### config.mk
export PLATFORM = ihp-sg13g2
export DESIGN_NAME = mux_arb_rr
export DESIGN_NICKNAME = d
export VERILOG_FILES = /design/src/rtl/mux_arb_rr_pkg.sv /design/src/rtl/mux_arb_rr_grant.sv /design/src/rtl/mux_arb_rr.sv
export SDC_FILE = /design/constraint.sdc
export NUM_CORES = 1
export LEC_CHECK = 0
export BUFFER_PORTS_ARGS = -buffer_cell sg13g2_buf_2
export CAP_MARGIN = 20
export CORE_AREA = 24 24 87 90
export CTS_CLUSTER_DIAMETER = 50
export DETAILED_ROUTE_END_ITERATION = 7
export DIE_AREA = 0 0 111 114
export PLACE_DENSITY = 0.76
export SYNTH_ARGS = -nofsm -noshare
export SYNTH_HDL_FRONTEND = slang
export SYNTH_HIERARCHICAL = 1
export SYNTH_SLANG_ARGS = --single-unit
### constraint.sdc
create_clock -name clk -period 1.5 [get_ports clk]
set_input_delay 0.225 -clock clk [delete_from_list [all_inputs] [get_ports clk]]
set_output_delay 0.225 -clock clk [all_outputs]
set_load 0.01 [all_outputs]
### src/rtl/mux_arb_rr_pkg.sv
// Shared types for the arbitrated registered multiplexer.
package mux_pkg;

    typedef enum logic {MODE_FIXED = 1'b0, MODE_RR = 1'b1} mode_t;
    typedef enum logic {ST_EMPTY, ST_FULL} state_t;

endpackage

### src/rtl/mux_arb_rr_grant.sv
// Combinational arbiter: fixed lowest-index or rotating search starting at ptr.
module rr_grant
    import mux_pkg::*;
#(
    parameter  int N    = 4,
    localparam int IDXW = $clog2(N)
) (
    input  logic [N-1:0]    req,
    input  logic [IDXW-1:0] ptr,
    input  mode_t           mode,
    output logic [N-1:0]    grant,
    output logic [IDXW-1:0] idx,
    output logic            any
);

    int   start;
    int   c;
    logic found;

    assign any = |req;

    // Walk channels in priority order; the wrap is explicit so non-power-of-2 N works.
    always_comb begin
        grant = '0;
        idx   = '0;
        found = 1'b0;
        c     = 0;
        start = (mode == MODE_RR) ? int'(ptr) : 0;
        for (int k = 0; k < N; k++) begin
            c = start + k;
            if (c >= N) c = c - N;
            if (!found && req[c]) begin
                found    = 1'b1;
                grant[c] = 1'b1;
                idx      = IDXW'(c);
            end
        end
    end

endmodule

### src/rtl/mux_arb_rr.sv
// N-input registered mux with valid/ready on every port and fixed/round-robin
// arbitration; the output register holds its word under backpressure.
module mux_arb_rr
    import mux_pkg::*;
#(
    parameter  int WIDTH = 4,
    parameter  int N     = 4,
    localparam int IDXW  = $clog2(N)
) (
    input  logic                     clk,
    input  logic                     rst_n,
    input  logic                     mode,
    input  logic [N-1:0][WIDTH-1:0]  in_data,
    input  logic [N-1:0]             in_valid,
    output logic [N-1:0]             in_ready,
    output logic [WIDTH-1:0]         out_data,
    output logic [IDXW-1:0]          out_sel,
    output logic                     out_valid,
    input  logic                     out_ready
);

    state_t          state, state_nxt;
    logic [IDXW-1:0] ptr;
    logic [IDXW-1:0] ptr_nxt;
    logic [N-1:0]    grant;
    logic [IDXW-1:0] idx;
    logic            any;
    logic            load_ok;
    logic            load;
    mode_t           mode_q;

    assign mode_q    = mode_t'(mode);
    assign out_valid = (state == ST_FULL);
    assign load_ok   = !out_valid || out_ready;
    assign load      = load_ok && any;
    assign in_ready  = (rst_n && load_ok) ? grant : '0;
    assign ptr_nxt   = (idx == IDXW'(N - 1)) ? '0 : idx + 1'b1;

    rr_grant #(.N(N)) u_grant (
        .req   (in_valid),
        .ptr   (ptr),
        .mode  (mode_q),
        .grant (grant),
        .idx   (idx),
        .any   (any)
    );

    always_comb begin
        state_nxt = state;
        case (state)
            ST_EMPTY: if (any) state_nxt = ST_FULL;
            ST_FULL:  if (out_ready && !any) state_nxt = ST_EMPTY;
            default:  state_nxt = ST_EMPTY;
        endcase
    end

    always_ff @(posedge clk) begin
        if (!rst_n) begin
            state    <= ST_EMPTY;
            out_data <= '0;
            out_sel  <= '0;
            ptr      <= '0;
        end else begin
            state <= state_nxt;
            if (load) begin
                out_data <= in_data[idx];
                out_sel  <= idx;
                // Only round-robin grants move the pointer; fixed mode leaves it parked.
                if (mode_q == MODE_RR) ptr <= ptr_nxt;
            end
        end
    end

endmodule

### ihp-sg13g2_excerpts/config.mk
# Some lines of ihp-sg13g2/config.mk
# The design's config.mk overrides what is set with ?=.
export DONT_USE_CELLS += \
sg13g2_lgcp_1 \
sg13g2_sighold \
sg13g2_slgcp_1 \
sg13g2_dfrbp_2
export MIN_ROUTING_LAYER    ?= Metal2
export MAX_ROUTING_LAYER    ?= Metal5
### ihp-sg13g2_excerpts/tech.lef
# Some lines of ihp-sg13g2/lef/sg13g2_tech.lef
LAYER Metal2
  TYPE ROUTING ;
  DIRECTION VERTICAL ;
  PITCH 0.48 ;
  WIDTH 0.20 ;
END Metal2
LAYER Metal3
  TYPE ROUTING ;
  DIRECTION HORIZONTAL ;
  PITCH 0.42 ;
  WIDTH 0.20 ;
END Metal3
LAYER Metal4
  TYPE ROUTING ;
  DIRECTION VERTICAL ;
  PITCH 0.48 ;
  WIDTH 0.20 ;
END Metal4
LAYER Metal5
  TYPE ROUTING ;
  DIRECTION HORIZONTAL ;
  PITCH 0.42 ;
  WIDTH 0.20 ;
END Metal5
# Some lines of ihp-sg13g2/lef/sg13g2_stdcell.lef
SITE CoreSite
  CLASS CORE ;
  SIZE 0.48 BY 3.78 ;
END CoreSite
### ihp-sg13g2_excerpts/setRC.tcl
# Some lines of ihp-sg13g2/setRC.tcl
# kohm/um and pF/um, for estimates until the routed wires are extracted.
set_layer_rc -layer Metal2 -resistance 2.53519E-03 -capacitance 1.69121E-04
set_layer_rc -layer Metal3 -resistance 1.54329E-03 -capacitance 1.82832E-04
set_layer_rc -layer Metal4 -resistance 6.31424E-04 -capacitance 1.66454E-04
set_layer_rc -layer Metal5 -resistance 6.84051E-04 -capacitance 8.57431E-05
set_wire_rc -signal -resistance 2.07259E-03 -capacitance 1.73072E-04
set_wire_rc -clock -resistance 2.48603E-03 -capacitance 1.44812E-04
### ihp-sg13g2_excerpts/cells.lib
/* An excerpt, not the whole library; the values are those that the flow read. Cells: for some kinds
   of gate, the type with the most instances after synthesis (run 1). It also covers part of the
   worst setup path after synthesis (run 1). Some of that path's arcs have their delay table, in
   full. Of an arc's conditions, only those that set its delay on the path are kept. Everything else
   is left out. */
/* ihp-sg13g2/lib/sg13g2_stdcell_typ_1p20V_25C.lib */
library (sg13g2_stdcell_typ_1p20V_25C) {
  delay_model : table_lookup;
  capacitive_load_unit (1,pf);
  leakage_power_unit : "1pW";
  time_unit : "1ns";
  voltage_unit : "1V";
  input_threshold_pct_fall : 50;
  input_threshold_pct_rise : 50;
  nom_temperature : 25;
  nom_voltage : 1.2;
  output_threshold_pct_fall : 50;
  output_threshold_pct_rise : 50;
  slew_lower_threshold_pct_fall : 20;
  slew_lower_threshold_pct_rise : 20;
  slew_upper_threshold_pct_fall : 80;
  slew_upper_threshold_pct_rise : 80;
  operating_conditions (sg13g2_stdcell_typ_1p20V_25C) {
    process : 1;
    temperature : 25;
    voltage : 1.2;
  }
  lu_table_template (TIMING_DELAY_7x7ds1) {
    variable_1 : input_net_transition;
    variable_2 : total_output_net_capacitance;
  }
  cell (sg13g2_a21oi_1) {
    area : 9.072;
    cell_leakage_power : 114.477;
    pin (Y) {
      direction : "output";
      function : "!((A1*A2)+B1)";
      max_capacitance : 0.3;
    }
    pin (A1) {
      direction : "input";
      capacitance : 0.00301392;
    }
    pin (A2) {
      direction : "input";
      capacitance : 0.00304949;
    }
    pin (B1) {
      direction : "input";
      capacitance : 0.00287829;
    }
  }
  cell (sg13g2_buf_16) {
    area : 45.36;
    pin (X) {
      direction : "output";
      function : "A";
      max_capacitance : 4.8;
      timing () {
        related_pin : "A";
        timing_sense : positive_unate;
        timing_type : combinational;
        cell_fall (TIMING_DELAY_7x7ds1) {
          index_1 ("0.0186, 0.0966, 0.174, 0.3294, 0.6408, 1.263, 2.5074");
          index_2 ("0.001, 0.3744, 0.624, 1.0368, 1.728, 2.88, 4.8");
          values ( \
            "0.0631229, 0.12956, 0.165312, 0.223308, 0.320019, 0.480939, 0.749005", \
            "0.100157, 0.167888, 0.203552, 0.261638, 0.358405, 0.519348, 0.78702", \
            "0.124746, 0.194519, 0.230303, 0.288416, 0.385101, 0.546034, 0.813954", \
            "0.160312, 0.234926, 0.270804, 0.328902, 0.425571, 0.586231, 0.854067", \
            "0.208986, 0.292811, 0.329244, 0.386726, 0.482565, 0.643289, 0.910704", \
            "0.26891, 0.367907, 0.406347, 0.464199, 0.560185, 0.719694, 0.985989", \
            "0.346639, 0.465055, 0.50836, 0.569306, 0.66554, 0.826143, 1.0922" \
          );
        }
      }
    }
    pin (A) {
      direction : "input";
      capacitance : 0.0170499;
    }
  }
  cell (sg13g2_dfrbpq_1) {
    area : 48.9888;
    cell_leakage_power : 510.516;
    pin (Q) {
      direction : "output";
      function : "IQ";
      max_capacitance : 0.3;
    }
    pin (CLK) {
      direction : "input";
      capacitance : 0.00276968;
    }
    pin (D) {
      direction : "input";
      capacitance : 0.00141962;
    }
    pin (RESET_B) {
      direction : "input";
      capacitance : 0.00508666;
    }
    ff (IQ,IQN) {
      clear : "RESET_B'";
      clocked_on : "CLK";
      next_state : "D";
    }
  }
  cell (sg13g2_nand2_1) {
    area : 7.2576;
    cell_leakage_power : 81.2456;
    pin (Y) {
      direction : "output";
      function : "!(A*B)";
      max_capacitance : 0.3;
    }
    pin (A) {
      direction : "input";
      capacitance : 0.00288593;
    }
    pin (B) {
      direction : "input";
      capacitance : 0.00297812;
    }
  }
  cell (sg13g2_nor3_2) {
    area : 16.3296;
    pin (Y) {
      direction : "output";
      function : "!(A+B+C)";
      max_capacitance : 0.6;
      timing () {
        related_pin : "A";
        timing_sense : negative_unate;
        timing_type : combinational;
        cell_rise (TIMING_DELAY_7x7ds1) {
          index_1 ("0.0186, 0.0966, 0.174, 0.3294, 0.6408, 1.263, 2.5074");
          index_2 ("0.001, 0.0468, 0.078, 0.1296, 0.216, 0.36, 0.6");
          values ( \
            "0.0698204, 0.274513, 0.411829, 0.638429, 1.01783, 1.65016, 2.70379", \
            "0.0948904, 0.301871, 0.439684, 0.66699, 1.04692, 1.67923, 2.73304", \
            "0.109775, 0.323608, 0.461461, 0.688967, 1.06903, 1.70201, 2.75691", \
            "0.128533, 0.362803, 0.502901, 0.731004, 1.11134, 1.74478, 2.79978", \
            "0.149125, 0.428172, 0.57874, 0.814054, 1.19694, 1.83053, 2.88534", \
            "0.168562, 0.527175, 0.698296, 0.957682, 1.35908, 2.00138, 3.05584", \
            "0.199321, 0.666973, 0.881741, 1.18385, 1.63132, 2.31513, 3.39595" \
          );
        }
      }
    }
    pin (A) {
      direction : "input";
      capacitance : 0.00575969;
    }
    pin (B) {
      direction : "input";
      capacitance : 0.0057518;
    }
    pin (C) {
      direction : "input";
      capacitance : 0.00557185;
    }
  }
  cell (sg13g2_o21ai_1) {
    area : 9.072;
    pin (Y) {
      direction : "output";
      function : "!((A1+A2)*B1)";
      max_capacitance : 0.3;
      timing () {
        related_pin : "B1";
        timing_sense : negative_unate;
        timing_type : combinational;
        when : "(!A1 * A2)";
        cell_fall (TIMING_DELAY_7x7ds1) {
          index_1 ("0.0186, 0.0966, 0.174, 0.3294, 0.6408, 1.263, 2.5074");
          index_2 ("0.001, 0.0234, 0.039, 0.0648, 0.108, 0.18, 0.3");
          values ( \
            "0.0305325, 0.125421, 0.189685, 0.295857, 0.473533, 0.769475, 1.2627", \
            "0.0513187, 0.164905, 0.230136, 0.336448, 0.514298, 0.81075, 1.30396", \
            "0.0623565, 0.198658, 0.268314, 0.376429, 0.554242, 0.850408, 1.34397", \
            "0.0764785, 0.250706, 0.332275, 0.450627, 0.633447, 0.929889, 1.42266", \
            "0.0946925, 0.325776, 0.429484, 0.57201, 0.778373, 1.08925, 1.58432", \
            "0.116567, 0.429012, 0.565673, 0.750947, 1.00547, 1.36629, 1.89842", \
            "0.139551, 0.558188, 0.747135, 0.995308, 1.33004, 1.78661, 2.42144" \
          );
        }
      }
    }
    pin (A1) {
      direction : "input";
      capacitance : 0.00337155;
    }
    pin (A2) {
      direction : "input";
      capacitance : 0.0033406;
    }
    pin (B1) {
      direction : "input";
      capacitance : 0.00320963;
    }
  }
}
# == Word level (Yosys, flattened, before mapping) ==
# Index checks and enable logic that the tools add are counted.
# totals
output_inout_bits,11
latch_bits,0
elab_cells,91
ff_bits,9
ramBits,0
input_bits,24
mem_count,0
romBits,0
# op_classes
order_cmp,13
reduce_logical,18
bitwise,4
n_shift,0
eq_ne,1
n_div,0
n_mux,43
addsub,8
mul,0
# op_table
cell,count
"32-bit by 1-bit greater-or-equal comparator with 1-bit output, second input constant",4
"32-bit by 4-bit greater-or-equal comparator with 1-bit output, second input constant",4
"32-bit by 4-bit less-than comparator with 1-bit output, second input constant",4
32-bit 2-to-1 mux,4
"32-bit by 4-bit subtractor with 32-bit output, second input constant",4
"32-bit by 3-bit adder with 32-bit output, second input constant",2
"32-bit by 2-bit adder with 32-bit output, second input constant",1
4-bit 2-to-1 mux,6
1-bit 2-to-1 mux,17
2-bit 2-to-1 mux,6
4-bit OR,3
1-bit logical AND,10
1-bit binary-select mux with 2-bit select,4
4-bit binary-select mux with 2-bit select,1
1-bit demux with 2-bit select,4
1-bit logical NOT,5
4-bit OR reduction,1
"2-bit by 3-bit less-than comparator with 1-bit output, second input constant",1
"2-bit by 1-bit adder with 2-bit output, second input constant",1
"2-bit equality test, second input constant",1
1-bit case mux with 2 select lines,1
2-bit AND reduction,1
1-bit logical OR,1
1-bit inverter,1

# == Longest topological paths before layout ==
# Gate-level depths: netlist (run 1).
# depth
ltp_word,18
ltp_mapped,11
ltp_nobuf,9

# == Modules after synthesis ==
# The synthesis (run 1) kept the hierarchy.
# by_module_without_submodules
module,area_each_um2,cells_per_inst,n_inst
mux_arb_rr,974.3,52,1
rr_grant,722.1,71,1

# == Worst setup path before layout (run 1) ==
# Ideal clock, no wire load.
# synth_path
path_kind,input-to-reg
startpoint,input mode
endpoint,register out_data[0]
t_arrival_ns,1.442
cell_stages,11
slack_ns,-0.068
t_required_ns,1.374
path_cell_list,buf_16 and3_1 a221oi_1 o21ai_1 nor3_2 nor3_1 a21oi_1 buf_8 mux4_1 nand3_1 a21oi_1
# synth_between
elab_chain_cells,18
# synth_lines
item,line,text
start: declaration,mux_arb_rr.sv:12,"input logic mode,"
2-bit 2-to-1 mux (*),mux_arb_rr_grant.sv:28,start = (mode == MODE_RR) ? int'(ptr) : 0;
branches (longest 14 deep; another with 32-bit by 2-bit adder with 32-bit output),n/a,
2-bit 2-to-1 mux (*),mux_arb_rr_grant.sv:32,if (!found && req[c]) begin
named net idx[0],mux_arb_rr.sv:26,logic [IDXW-1:0] idx;
4-bit binary-select mux with 2-bit select (*),mux_arb_rr.sv:66,out_data <= in_data[idx];
4-bit 2-to-1 mux (implied by the code) (*),mux_arb_rr.sv:66,
end signal: assignment,mux_arb_rr.sv:66,
end: declaration,mux_arb_rr.sv:16,"output logic [WIDTH-1:0] out_data,"
# Mark *: on every way through the listed nets, which the timed path passes. The select of a mux whose other input is x is not followed.
# A chain may end at the register's enable or synchronous reset.

# == Worst setup path after layout (run 1) ==
# layout_path
startpoint,register ptr[0]
endpoint,output in_ready[2]
# layout_between
elab_chain_cells,17
# layout_lines
item,line,text
start: declaration,mux_arb_rr.sv:23,logic [IDXW-1:0] ptr;
start signal: assignment,mux_arb_rr.sv:69,if (mode_q == MODE_RR) ptr <= ptr_nxt;
2-bit 2-to-1 mux (*),mux_arb_rr_grant.sv:28,
branches (longest 14 deep; another with 32-bit by 2-bit adder with 32-bit output),n/a,
4-bit 2-to-1 mux (*),mux_arb_rr_grant.sv:32,
named net grant[2],mux_arb_rr.sv:25,logic [N-1:0] grant;
4-bit 2-to-1 mux (*),mux_arb_rr.sv:36,assign in_ready = (rst_n && load_ok) ? grant : '0;
end: declaration,mux_arb_rr.sv:15,"output logic [N-1:0] in_ready,"
# Marked as above.

# == Use of the excerpt's cells after synthesis (run 1) ==
# synth_cells_by_type
lib_cell,count,total_area_um2
nand2_1,20,145.2
a21oi_1,14,127.0
dfrbpq_1,9,440.9
o21ai_1,8,72.6
nor3_2,2,32.7
buf_16,1,45.4
types not in the excerpt (21),69,832.7
all cells,123,1696.4

# == Cell delays on the worst setup path before layout (run 1) ==
# Ideal clock, no wire load.
# synth_launch
path_kind,input-to-reg
port_arrival_ns,0.2250
# synth_path_arcs
lib_cell,pins,edges,in_slew_ns,fanout,output_load_pF,arc_delay_ns
buf_16,A -> X,fall -> fall,0.0000,10,0.0334,0.0600
and3_1,A -> X,fall -> fall,0.0216,1,0.0030,0.0666
a221oi_1,A2 -> Y,fall -> rise,0.0232,2,0.0066,0.1703
o21ai_1,B1 -> Y,rise -> fall,0.1510,4,0.0141,0.1348
nor3_2,A -> Y,fall -> rise,0.1115,6,0.0209,0.1882
nor3_1,C -> Y,rise -> fall,0.1699,1,0.0028,0.0666
a21oi_1,B1 -> Y,fall -> rise,0.0506,1,0.0087,0.1025
buf_8,A -> X,rise -> rise,0.1023,7,0.0505,0.1152
mux4_1,S0 -> X,rise -> fall,0.0416,1,0.0029,0.2132
nand3_1,C -> Y,fall -> rise,0.0381,1,0.0030,0.0450
a21oi_1,A1 -> Y,rise -> fall,0.0534,1,0.0014,0.0544
# synth_path_end
t_arrival_ns,1.4420
t_required_ns,1.3736
slack_ns,-0.0684

==> results of run 1 <==
## routing by layer
| layer | vias up | global-route usage (%) |
|---|---|---|
| Metal2 | 556 | 17.3 |
| Metal5 | - | 0 |
| Metal4 | 0 | 0.193 |
| Metal3 | 74 | 6.37 |
| Metal1 | 616 | - |
## critical path, cell delays in order, from the launching register on
cell      delay [ns]
dfrbpq_2        0.24
xor2_1          0.16
nand2_2         0.12
mux4_1          0.17
nor3_2          0.17
buf_2           0.13
nor2_2          0.03
nor4_2          0.11
and2_1          0.10
buf_2           0.08
## layout by cell type, fill, tap and decap left out, types with 3 or more instances in the layout
cell type	instances
o21ai_1	8
nand2_1	18
mux4_1	5
buf_2	41
nor3_1	3
and2_1	8
inv_1	9
nor2_1	6
a21oi_1	11
nand3_1	8
a21oi_2	4
nor3_2	3
nor2b_1	4
dfrbpq_1	7
tiehi	9
nand2_2	3
buf_1	45
## cell type report
cell class / count / area (um^2) / share of cell area [%]
multi-input cells: 101 / 1140 / 46.7
repair buffers: 85 / 719 / 29.4
flip-flops and latches: 9 / 445 / 18.2
tie cells: 9 / 65.3 / 2.67
inverters: 8 / 43.5 / 1.78
clock buffers: 3 / 27.2 / 1.11
clock inverters: 1 / 5.44 / 0.222
## flip-flops by register name, indices dropped and copies added (netlist names)
| register | count |
|---|---|
| out_sel | 2 |
| out_data | 4 |
| ptr | 2 |
| out_valid | 1 |
## kinds of logic after synthesis
logic type                count (synthesis)  synth area share [%]
and+or+nand+nor                          67                  35.6
AOI/OAI and AO/OA                        27                  15.6
buffers and inverters                    12                  9.41
DFF                                       9                  26.0
muxes                                     5                  11.2
xor gates and xnor gates                  2                  1.71
other                                     1                 0.428
## metrics by stage
stage | util [%] | cell area [um^2]
finish | 64.4 | 2450
global route | 64.4 | 2450
CTS | 63.6 | 2420
detailed placement | 59.2 | 2250
global placement | 59.2 | 2250
floorplan | - | 1760
## power breakdown
part | internal [mW] | switching [mW]
logic | 0.190 | 0.167
clock network | 0.0417 | 0.0525
registers | 0.361 | 0.0123
total | 0.592 | 0.232
## worst min-delay path by stage
stage | startpoint | to
finish | rst_n | out_data[0]$_SDFFE_PN0P_
CTS | rst_n | out_data[0]$_SDFFE_PN0P_
global placement | out_data[0]$_SDFFE_PN0P_ | out_data[0]$_SDFFE_PN0P_
detailed placement | out_data[1]$_SDFFE_PN0P_ | out_data[1]$_SDFFE_PN0P_
global route | rst_n | out_data[0]$_SDFFE_PN0P_
floorplan | out_data[0]$_SDFFE_PN0P_ | out_data[0]$_SDFFE_PN0P_
## timing repair
action	4_1_cts	5_1_grt
resized for setup	9	6
pin swaps	7	7
setup endpoints to repair	10	12
setup buffers	12	2
==> results.yml, run 1 <==
sta:
  drv_fanout: 0
  max_freq_ghz: 0.590
  clock_skew_ns: 0.00255
  setup-tns-final_ns: -1.42
  drv_slew: 0
  whs_ns: 0.233
  relSlewSlack_pct: 92.2
  hold_viol_final: 0
  fin_crit_sh_pct: 113
  grt_setup_unrepaired: "true"
  period_needed_ns: 1.70
  setup_viol: 11
  timing.final.ws_setup_ns: -0.196
  worstMarginPinSlew_ns: 0.196
route:
  drt_first_pass_iters: 4
  top_layer_used: "Metal4"
  vias: 1246
  ant_nets: 0
  metal4_length_um: 402
  wirelength_mm: 4.93
  wl_metal2_mm: 2.88
  drc: 0
  wl_metal3_mm: 1.64
  wl_per_cell_um: 22.8
  vias_per_cell: 5.77
  drt_iter0_drc: 156
die:
  start_util_pct: 44.6
  die-area_um2: 12700
  die_w_um: 111
  core_um2: 3800
  die_h_um: 114
  taps: 0
  rows: 16
  io_pins: 35
cts:
  clkSinkCount: 9
  clk_pin_slew_ns: 0.06
  cts.path.max_buffers: 2
  cts_hold_buf: 0
  tritoncts: "done"
  htree_levels: 1
  clockRootBuffer: "buf_2"
  clk_latency_ns: 0.16
  numCtsBuffers: 3
logic_synthesis:
  synth_flop_cell: "dfrbpq_1"
  synth_most_common_cell: "nand2_1"
  ys_top_cells_by_count: "nand2_1, a21oi_1, and2_1, dfrbpq_1"
  synth_seq_area_share_pct: 26.0
  yosysTopAreaCell: "dfrbpq_1"
  synth.avg_cell_area_um2: 13.8
  syn-instance-count: 123
  ys_warn_count: 4
  synth_area_um2: 1700
  ys_types: 27
  synth_seq_cells: 9
  netlist_top_cells_area: "dfrbpq_1, mux4_1, nand2_1"
  yosysTopAreaCellShare_pct: 26.0
worst_setup_path:
  rr_worst_depth: 11
  crit_path_max_fanout: 8
  end_kind: "primary output"
  startpoint: "ptr[0]$_SDFFE_PN0P_"
  arrival_ns: 1.47
  crit_required_ns: 1.27
  rr_endpoint: "out_data[0]$_SDFFE_PN0P_"
  cp-endpoint: "in_ready[2]"
  cp-start-kind: "register"
  reg2reg_from: "ptr[0]$_SDFFE_PN0P_"
  crit_type: "reg2out"
  r2r_setup_slack_ns: -0.16
cells_and_area:
  antenna_cells: 0
  drive_gt1_share_pct: 29.2
  nets: 241
  area_growth_pct: 44.3
  fillCellCount: 205
  fin_cells: 216
status:
  outcome: "finished with violations"
  violations: "negative setup slack"
global_routing:
  grt_pass1_wl_mm: 7.68
  grt_usage_pct: 5.57
  overflow: 0
  antenna_found_initial: 0
  first_global_vias: 1162
  grt_max_degree: 9
placement:
  port_buffers: 34
  hpwl_mm: 3.83
  place.gp.congestion: 0.511
  post-place-ws_ns: -0.146
  dp_cells: 199
power_and_ir_drop:
  p_total_uw: 824
  power.density_nw_per_um2: 337
  irDropWorstVdd_v: 0.00282
  p_leak_nw: 99.0
min_path:
  min_path_cells: 3
  min-delay-path-class: "in2reg"
run:
  cap_viol_max_count: 0
Note: power is estimated with default switching activity, not from simulation.
==> inputs of run 2 (changes only) <==
--- a/config.mk
+++ b/config.mk
@@ -7,11 +7,13 @@
 export LEC_CHECK = 0
 export BUFFER_PORTS_ARGS = -buffer_cell sg13g2_buf_2
 export CAP_MARGIN = 20
-export CORE_AREA = 24 24 87 90
+export CELL_PAD_IN_SITES_DETAIL_PLACEMENT = 2
+export CELL_PAD_IN_SITES_GLOBAL_PLACEMENT = 2
+export CORE_MARGIN = 24
+export CORE_UTILIZATION = 28
 export CTS_CLUSTER_DIAMETER = 50
 export DETAILED_ROUTE_END_ITERATION = 7
-export DIE_AREA = 0 0 111 114
-export PLACE_DENSITY = 0.76
+export PLACE_DENSITY = 0.8
 export SYNTH_ARGS = -nofsm -noshare
 export SYNTH_HDL_FRONTEND = slang
 export SYNTH_HIERARCHICAL = 1
==> run 2 against run 1 <==
Against the previous run:
- the run still ends with negative setup slack unresolved
- sequential cell count unchanged
- clock-buffer cell count unchanged
- sequential power about the same
- die area up 25%
- clock skew up 0.0048 ns
- critical path depth up 1
- utilization down 18 points
- critical path type unchanged
- largest power group is now combinational logic
==> results.yml, run 2 (synthesis gave the netlist of run 1 again) <==
status:
  outcome: "finished with violations"
  violations: "negative setup slack"
die:
  die_w_um: 126
  taps: 0
  die-area_um2: 15800
  io_pins: 35
  rows: 19
  start_util_pct: 30.4
  core_um2: 5580
  die_h_um: 126
global_routing:
  antenna_found_initial: 0
  overflow: 0
  busiest_layer: "Metal2"
  grt_usage_pct: 6.53
  grt.metal4_usage_pct: 0
  grt_pass1_wl_mm: 11.1
  first_global_vias: 1395
  grt_max_degree: 9
  use_metal3_pct: 8.00
  grt_use_metal2_pct: 19.5
cells_and_area:
  finish.utilization_pct: 46.2
  antenna_cells: 0
  area_growth_pct: 52.1
  largest_reg_flops: 4
  layout_common_cells: "buf_2, buf_1, nand2_1"
  drive_gt1_share_pct: 32.6
  top_register: "out_data"
  fin_cells: 221
  multi_input_area_um2: 1140
  fillCellCount: 405
  largestRegisters: "out_data (4), out_sel (2), ptr (2)"
  mostFrequentLayoutCell: "buf_2"
  seqCellArea_um2: 445
  nets: 246
  fin_area_um2: 2580
worst_setup_path:
  cp_cell_sequence: "and3_1 -> a221oi_1 -> o21ai_1 -> buf_4 -> nor3_2 -> buf_2 -> a22oi_1 -> o21ai_1 -> and2_1 -> buf_2"
  cp-start-kind: "register"
  cpPeakStageDelay_ns: 0.24
  crit_required_ns: 1.27
  end_kind: "primary output"
  cp_slowest_cell: "dfrbpq_2"
  crit_type: "reg2out"
  arrival_ns: 1.62
  crit_path_max_fanout: 7
run:
  cap_viol_max_count: 0
cts:
  numCtsBuffers: 3
  clk_latency_ns: 0.18
  tritoncts: "done"
  clkSinkCount: 9
  htree_levels: 1
  clk_pin_slew_ns: 0.05
  clockRootBuffer: "buf_4"
  cts.path.max_buffers: 2
  cts_hold_buf: 0
sta:
  relSlewSlack_pct: 91.0
  period_needed_ns: 1.85
  timing.final.ws_setup_ns: -0.348
  clock_skew_ns: 0.00734
  worstMarginPinSlew_ns: 0.226
  grt_setup_unrepaired: "true"
  drv_slew: 0
  fin_crit_sh_pct: 123
  drv_fanout: 0
  setup_viol: 12
  hold_viol_final: 0
  max_freq_ghz: 0.541
route:
  metal4_length_um: 458
  drc: 0
  drt_iter0_drc: 144
  drt_first_pass_iters: 5
  wirelength_mm: 7.96
  vias: 1371
  wl_metal2_mm: 4.73
  wl_metal3_mm: 2.77
  vias_per_cell: 6.20
  wl_per_cell_um: 36.0
  ant_nets: 0
placement:
  placed_cell_area_um2: 2320
  place.gp.congestion: 0.496
  port_buffers: 34
  dp_cells: 205
  hpwl_mm: 5.14
min_path:
  min-delay-path-class: "in2reg"
power_and_ir_drop:
  irDropWorstVdd_v: 0.00252
  p_total_uw: 974
  p_leak_nw: 196
  power.density_nw_per_um2: 377
[run 2: area by class of cell]
| cell class | count | area share [%] |
|---|---|---|
| multi-input combinational | 101 | 44.3 |
| timing repair buffer | 90 | 32.3 |
| sequential | 9 | 17.2 |
| tie | 9 | 2.53 |
| clock buffer | 3 | 1.69 |
| inverter | 8 | 1.69 |
| clock inverter | 1 | 0.211 |
[run 2: final timing paths]
kind                       startpoint                       end  slack (ns)  depth (start not counted)
max               ptr[0]$_SDFFE_PN0P_               in_ready[3]       -0.35                         10
min                             rst_n      out_valid$_SDFF_PN0_        0.23                          3
max reg2reg       ptr[0]$_SDFFE_PN0P_  out_data[3]$_SDFFE_PN0P_       -0.32                         13
min reg2reg  out_data[1]$_SDFFE_PN0P_  out_data[1]$_SDFFE_PN0P_        0.30                          2
[run 2: per-stage QoR]
| stage | TNS [ns] | hold slack, ns | setup slack [ns] |
|---|---|---|---|
| floorplan | -0.00685 | 0.303 | -0.00171 |
| global placement | -0.627 | 0.290 | -0.0995 |
| detailed placement | -1.58 | 0.296 | -0.189 |
| CTS | -2.54 | 0.237 | -0.267 |
| global route | -4.66 | 0.238 | -0.453 |
| finish | -3.60 | 0.231 | -0.348 |
[run 2: power breakdown]
group	switching [mW]	total, mW	internal (mW)
Combinational	0.213	0.446	0.233
Sequential	0.0148	0.376	0.361
Clock	0.0754	0.151	0.0758
Total	0.303	0.974	0.670
[run 2: timing repair]
action	CTS	global route
setup endpoints to repair	12	12
setup buffers	9	5
gates resized for setup	15	8
pin swaps	14	9
[run 2: per-layer routing]
layer	vias up	part of all wire, %
Metal1	629	-
Metal2	682	59
Metal3	60	35
Metal4	0	5.8
Metal5	-	0
[run 2: worst max-delay path, delay by kind of cell, from the launching register on]
| kind | cells | cell delay [ns] |
|---|---|---|
| compound gates | 4 | 0.50 |
| buf+inv | 3 | 0.32 |
| flops | 1 | 0.24 |
| simple gates | 3 | 0.37 |
==> inputs of run 3 (changes only) <==
--- a/config.mk
+++ b/config.mk
@@ -5,14 +5,14 @@
 export SDC_FILE = /design/constraint.sdc
 export NUM_CORES = 1
 export LEC_CHECK = 0
-export BUFFER_PORTS_ARGS = -buffer_cell sg13g2_buf_2
 export CAP_MARGIN = 20
 export CELL_PAD_IN_SITES_DETAIL_PLACEMENT = 2
 export CELL_PAD_IN_SITES_GLOBAL_PLACEMENT = 2
 export CORE_MARGIN = 24
-export CORE_UTILIZATION = 28
+export CORE_UTILIZATION = 34
 export CTS_CLUSTER_DIAMETER = 50
 export DETAILED_ROUTE_END_ITERATION = 7
+export DONT_BUFFER_PORTS = 1
 export PLACE_DENSITY = 0.8
 export SYNTH_ARGS = -nofsm -noshare
 export SYNTH_HDL_FRONTEND = slang
==> run 3 against run 2 <==
Against the previous run:
- largest power group is now registers
- power is 8.7% lower
- clock power down 9%
- combinational power fell by 18%
- largest cell class unchanged
- sequential cell count unchanged
- the run still ends with negative setup slack unresolved
==> results.yml, run 3 (synthesis gave the netlist of run 1 again) <==
die:
  die_w_um: 119
  core_um2: 4800
  die_h_um: 119
  die-area_um2: 14100
  taps: 0
  start_util_pct: 35.3
  rows: 18
  io_pins: 35
cts:
  clk_pin_slew_ns: 0.05
  clk_latency_ns: 0.17
  clockRootBuffer: "buf_4"
  clkSinkCount: 9
  tritoncts: "done"
  htree_levels: 1
  numCtsBuffers: 3
  cts.path.max_buffers: 2
route:
  drt_first_pass_iters: 4
  vias: 1132
  ant_nets: 0
  wl_per_cell_um: 35.2
  wirelength_mm: 6.23
  vias_per_cell: 6.40
  drc: 0
  drt_iter0_drc: 74
  metal4_length_um: 208
  wl_metal2_mm: 3.82
  wl_metal3_mm: 2.20
global_routing:
  grt_pass1_wl_mm: 9.05
  grt_max_degree: 12
  antenna_found_initial: 0
  first_global_vias: 1150
  overflow: 0
  grt_usage_pct: 5.96
min_path:
  min_to: "out_valid$_SDFF_PN0_"
  min-delay-path-class: "in2reg"
  holdCritStartpoint: "rst_n"
  min_path_cells: 2
sta:
  period_needed_ns: 1.82
  worstMarginPinSlew_ns: 0.221
  grt_setup_unrepaired: "true"
  drv_slew: 0
  clock_skew_ns: 0.00844
  max_freq_ghz: 0.549
  timing.final.ws_setup_ns: -0.321
  hold_viol_final: 0
  drv_fanout: 0
  setup_viol: 12
  relSlewSlack_pct: 91.2
  fin_crit_sh_pct: 121
cells_and_area:
  drive_gt1_share_pct: 23.7
  antenna_cells: 0
  area_growth_pct: 31.1
  nets: 202
  layout_common_cells: "buf_1, nand2_1, a21oi_1"
  largest_reg_flops: 4
  top_register: "out_data"
  fin_cells: 177
  largestRegisters: "out_data (4), out_sel (2), ptr (2)"
  mostFrequentLayoutCell: "buf_1"
worst_setup_path:
  cp_cell_sequence: "buf_8 -> and3_1 -> a221oi_1 -> o21ai_1 -> buf_4 -> nor3_2 -> buf_2 -> nor2_2 -> nor4_2 -> and2_2"
  cp_slowest_cell: "dfrbpq_2"
  cpPeakStageDelay_ns: 0.23
  crit_family: "simple AND/OR/NAND/NOR gates"
  arrival_ns: 1.60
  reg2reg_from: "ptr[0]$_SDFFE_PN0P_"
  cp-start-kind: "register"
  end_kind: "primary output"
  crit_path_max_fanout: 5
  crit_type: "reg2out"
  r2r_setup_slack_ns: -0.31
  rr_endpoint: "out_data[0]$_SDFFE_PN0P_"
  crit_buf_inv: 3
  rr_worst_depth: 13
  crit_required_ns: 1.27
placement:
  post-place-ws_ns: -0.182
  dp_cells: 156
  hpwl_mm: 4.14
  place.gp.congestion: 0.496
  port_buffers: 0
power_and_ir_drop:
  p_leak_nw: 170
  power.density_nw_per_um2: 399
  irDropWorstVdd_v: 0.00407
status:
  violations: "negative setup slack"
  outcome: "finished with violations"
run:
  cap_viol_max_count: 0
[run 3: metrics by stage]
step                hold slack, ns  setup TNS (ns)  util, %  total power, mW  area [um^2]
detailed placement           0.323           -1.35     39.2            0.659         1880
finish                       0.150           -3.12     46.3            0.888         2220
CTS                          0.152           -1.32     44.3            0.835         2120
floorplan                    0.303        -0.00685        -            0.588         1760
global placement             0.325          -0.156     39.2            0.644         1880
global route                 0.161           -4.28     46.3            0.933         2220
[run 3: worst max path at each step]
stage	depth (start not counted)	slack (ns)	to	from
after global routing	10	-0.42	in_ready[2]	ptr[0]$_SDFFE_PN0P_
final	10	-0.32	in_ready[2]	ptr[0]$_SDFFE_PN0P_
after CTS	9	-0.19	in_ready[1]	ptr[0]$_SDFFE_PN0P_
after global placement	11	-0.05	out_data[1]$_SDFFE_PN0P_	ptr[0]$_SDFFE_PN0P_
after detailed placement	11	-0.18	out_data[1]$_SDFFE_PN0P_	ptr[0]$_SDFFE_PN0P_
after floorplan	11	-0.002	out_data[0]$_SDFFE_PN0P_	mode
[run 3: where the power goes]
| group | internal, mW | switching [mW] |
|---|---|---|
| Clock | 0.0755 | 0.0625 |
| Sequential | 0.362 | 0.0225 |
| Combinational | 0.192 | 0.174 |
| Total | 0.630 | 0.259 |
[run 3: layout make-up]
cell class / instances / area, um^2
Clock buffer: 3 / 43.5
Clock inverter: 1 / 5.44
Fill cell: 337 / 2580
Inverter: 8 / 43.5
Multi-Input combinational cell: 101 / 1170
Sequential cell: 9 / 445
Tie cell: 9 / 65.3
Timing Repair Buffer: 46 / 454
[run 3: timing repair]
item	4_1_cts	5_1_grt
hold buffers	0	0
pin swaps	16	2
setup endpoints to repair	12	12
gates resized for setup	19	9
setup buffers	13	6
hold endpoints to repair	0	0
[run 3: routing by layer]
metal / part of all wire, % / GRT usage (%)
Metal4: 3.3 / 0.202
Metal2: 61 / 17.5
Metal3: 35 / 7.45
Metal5: 0 / 0
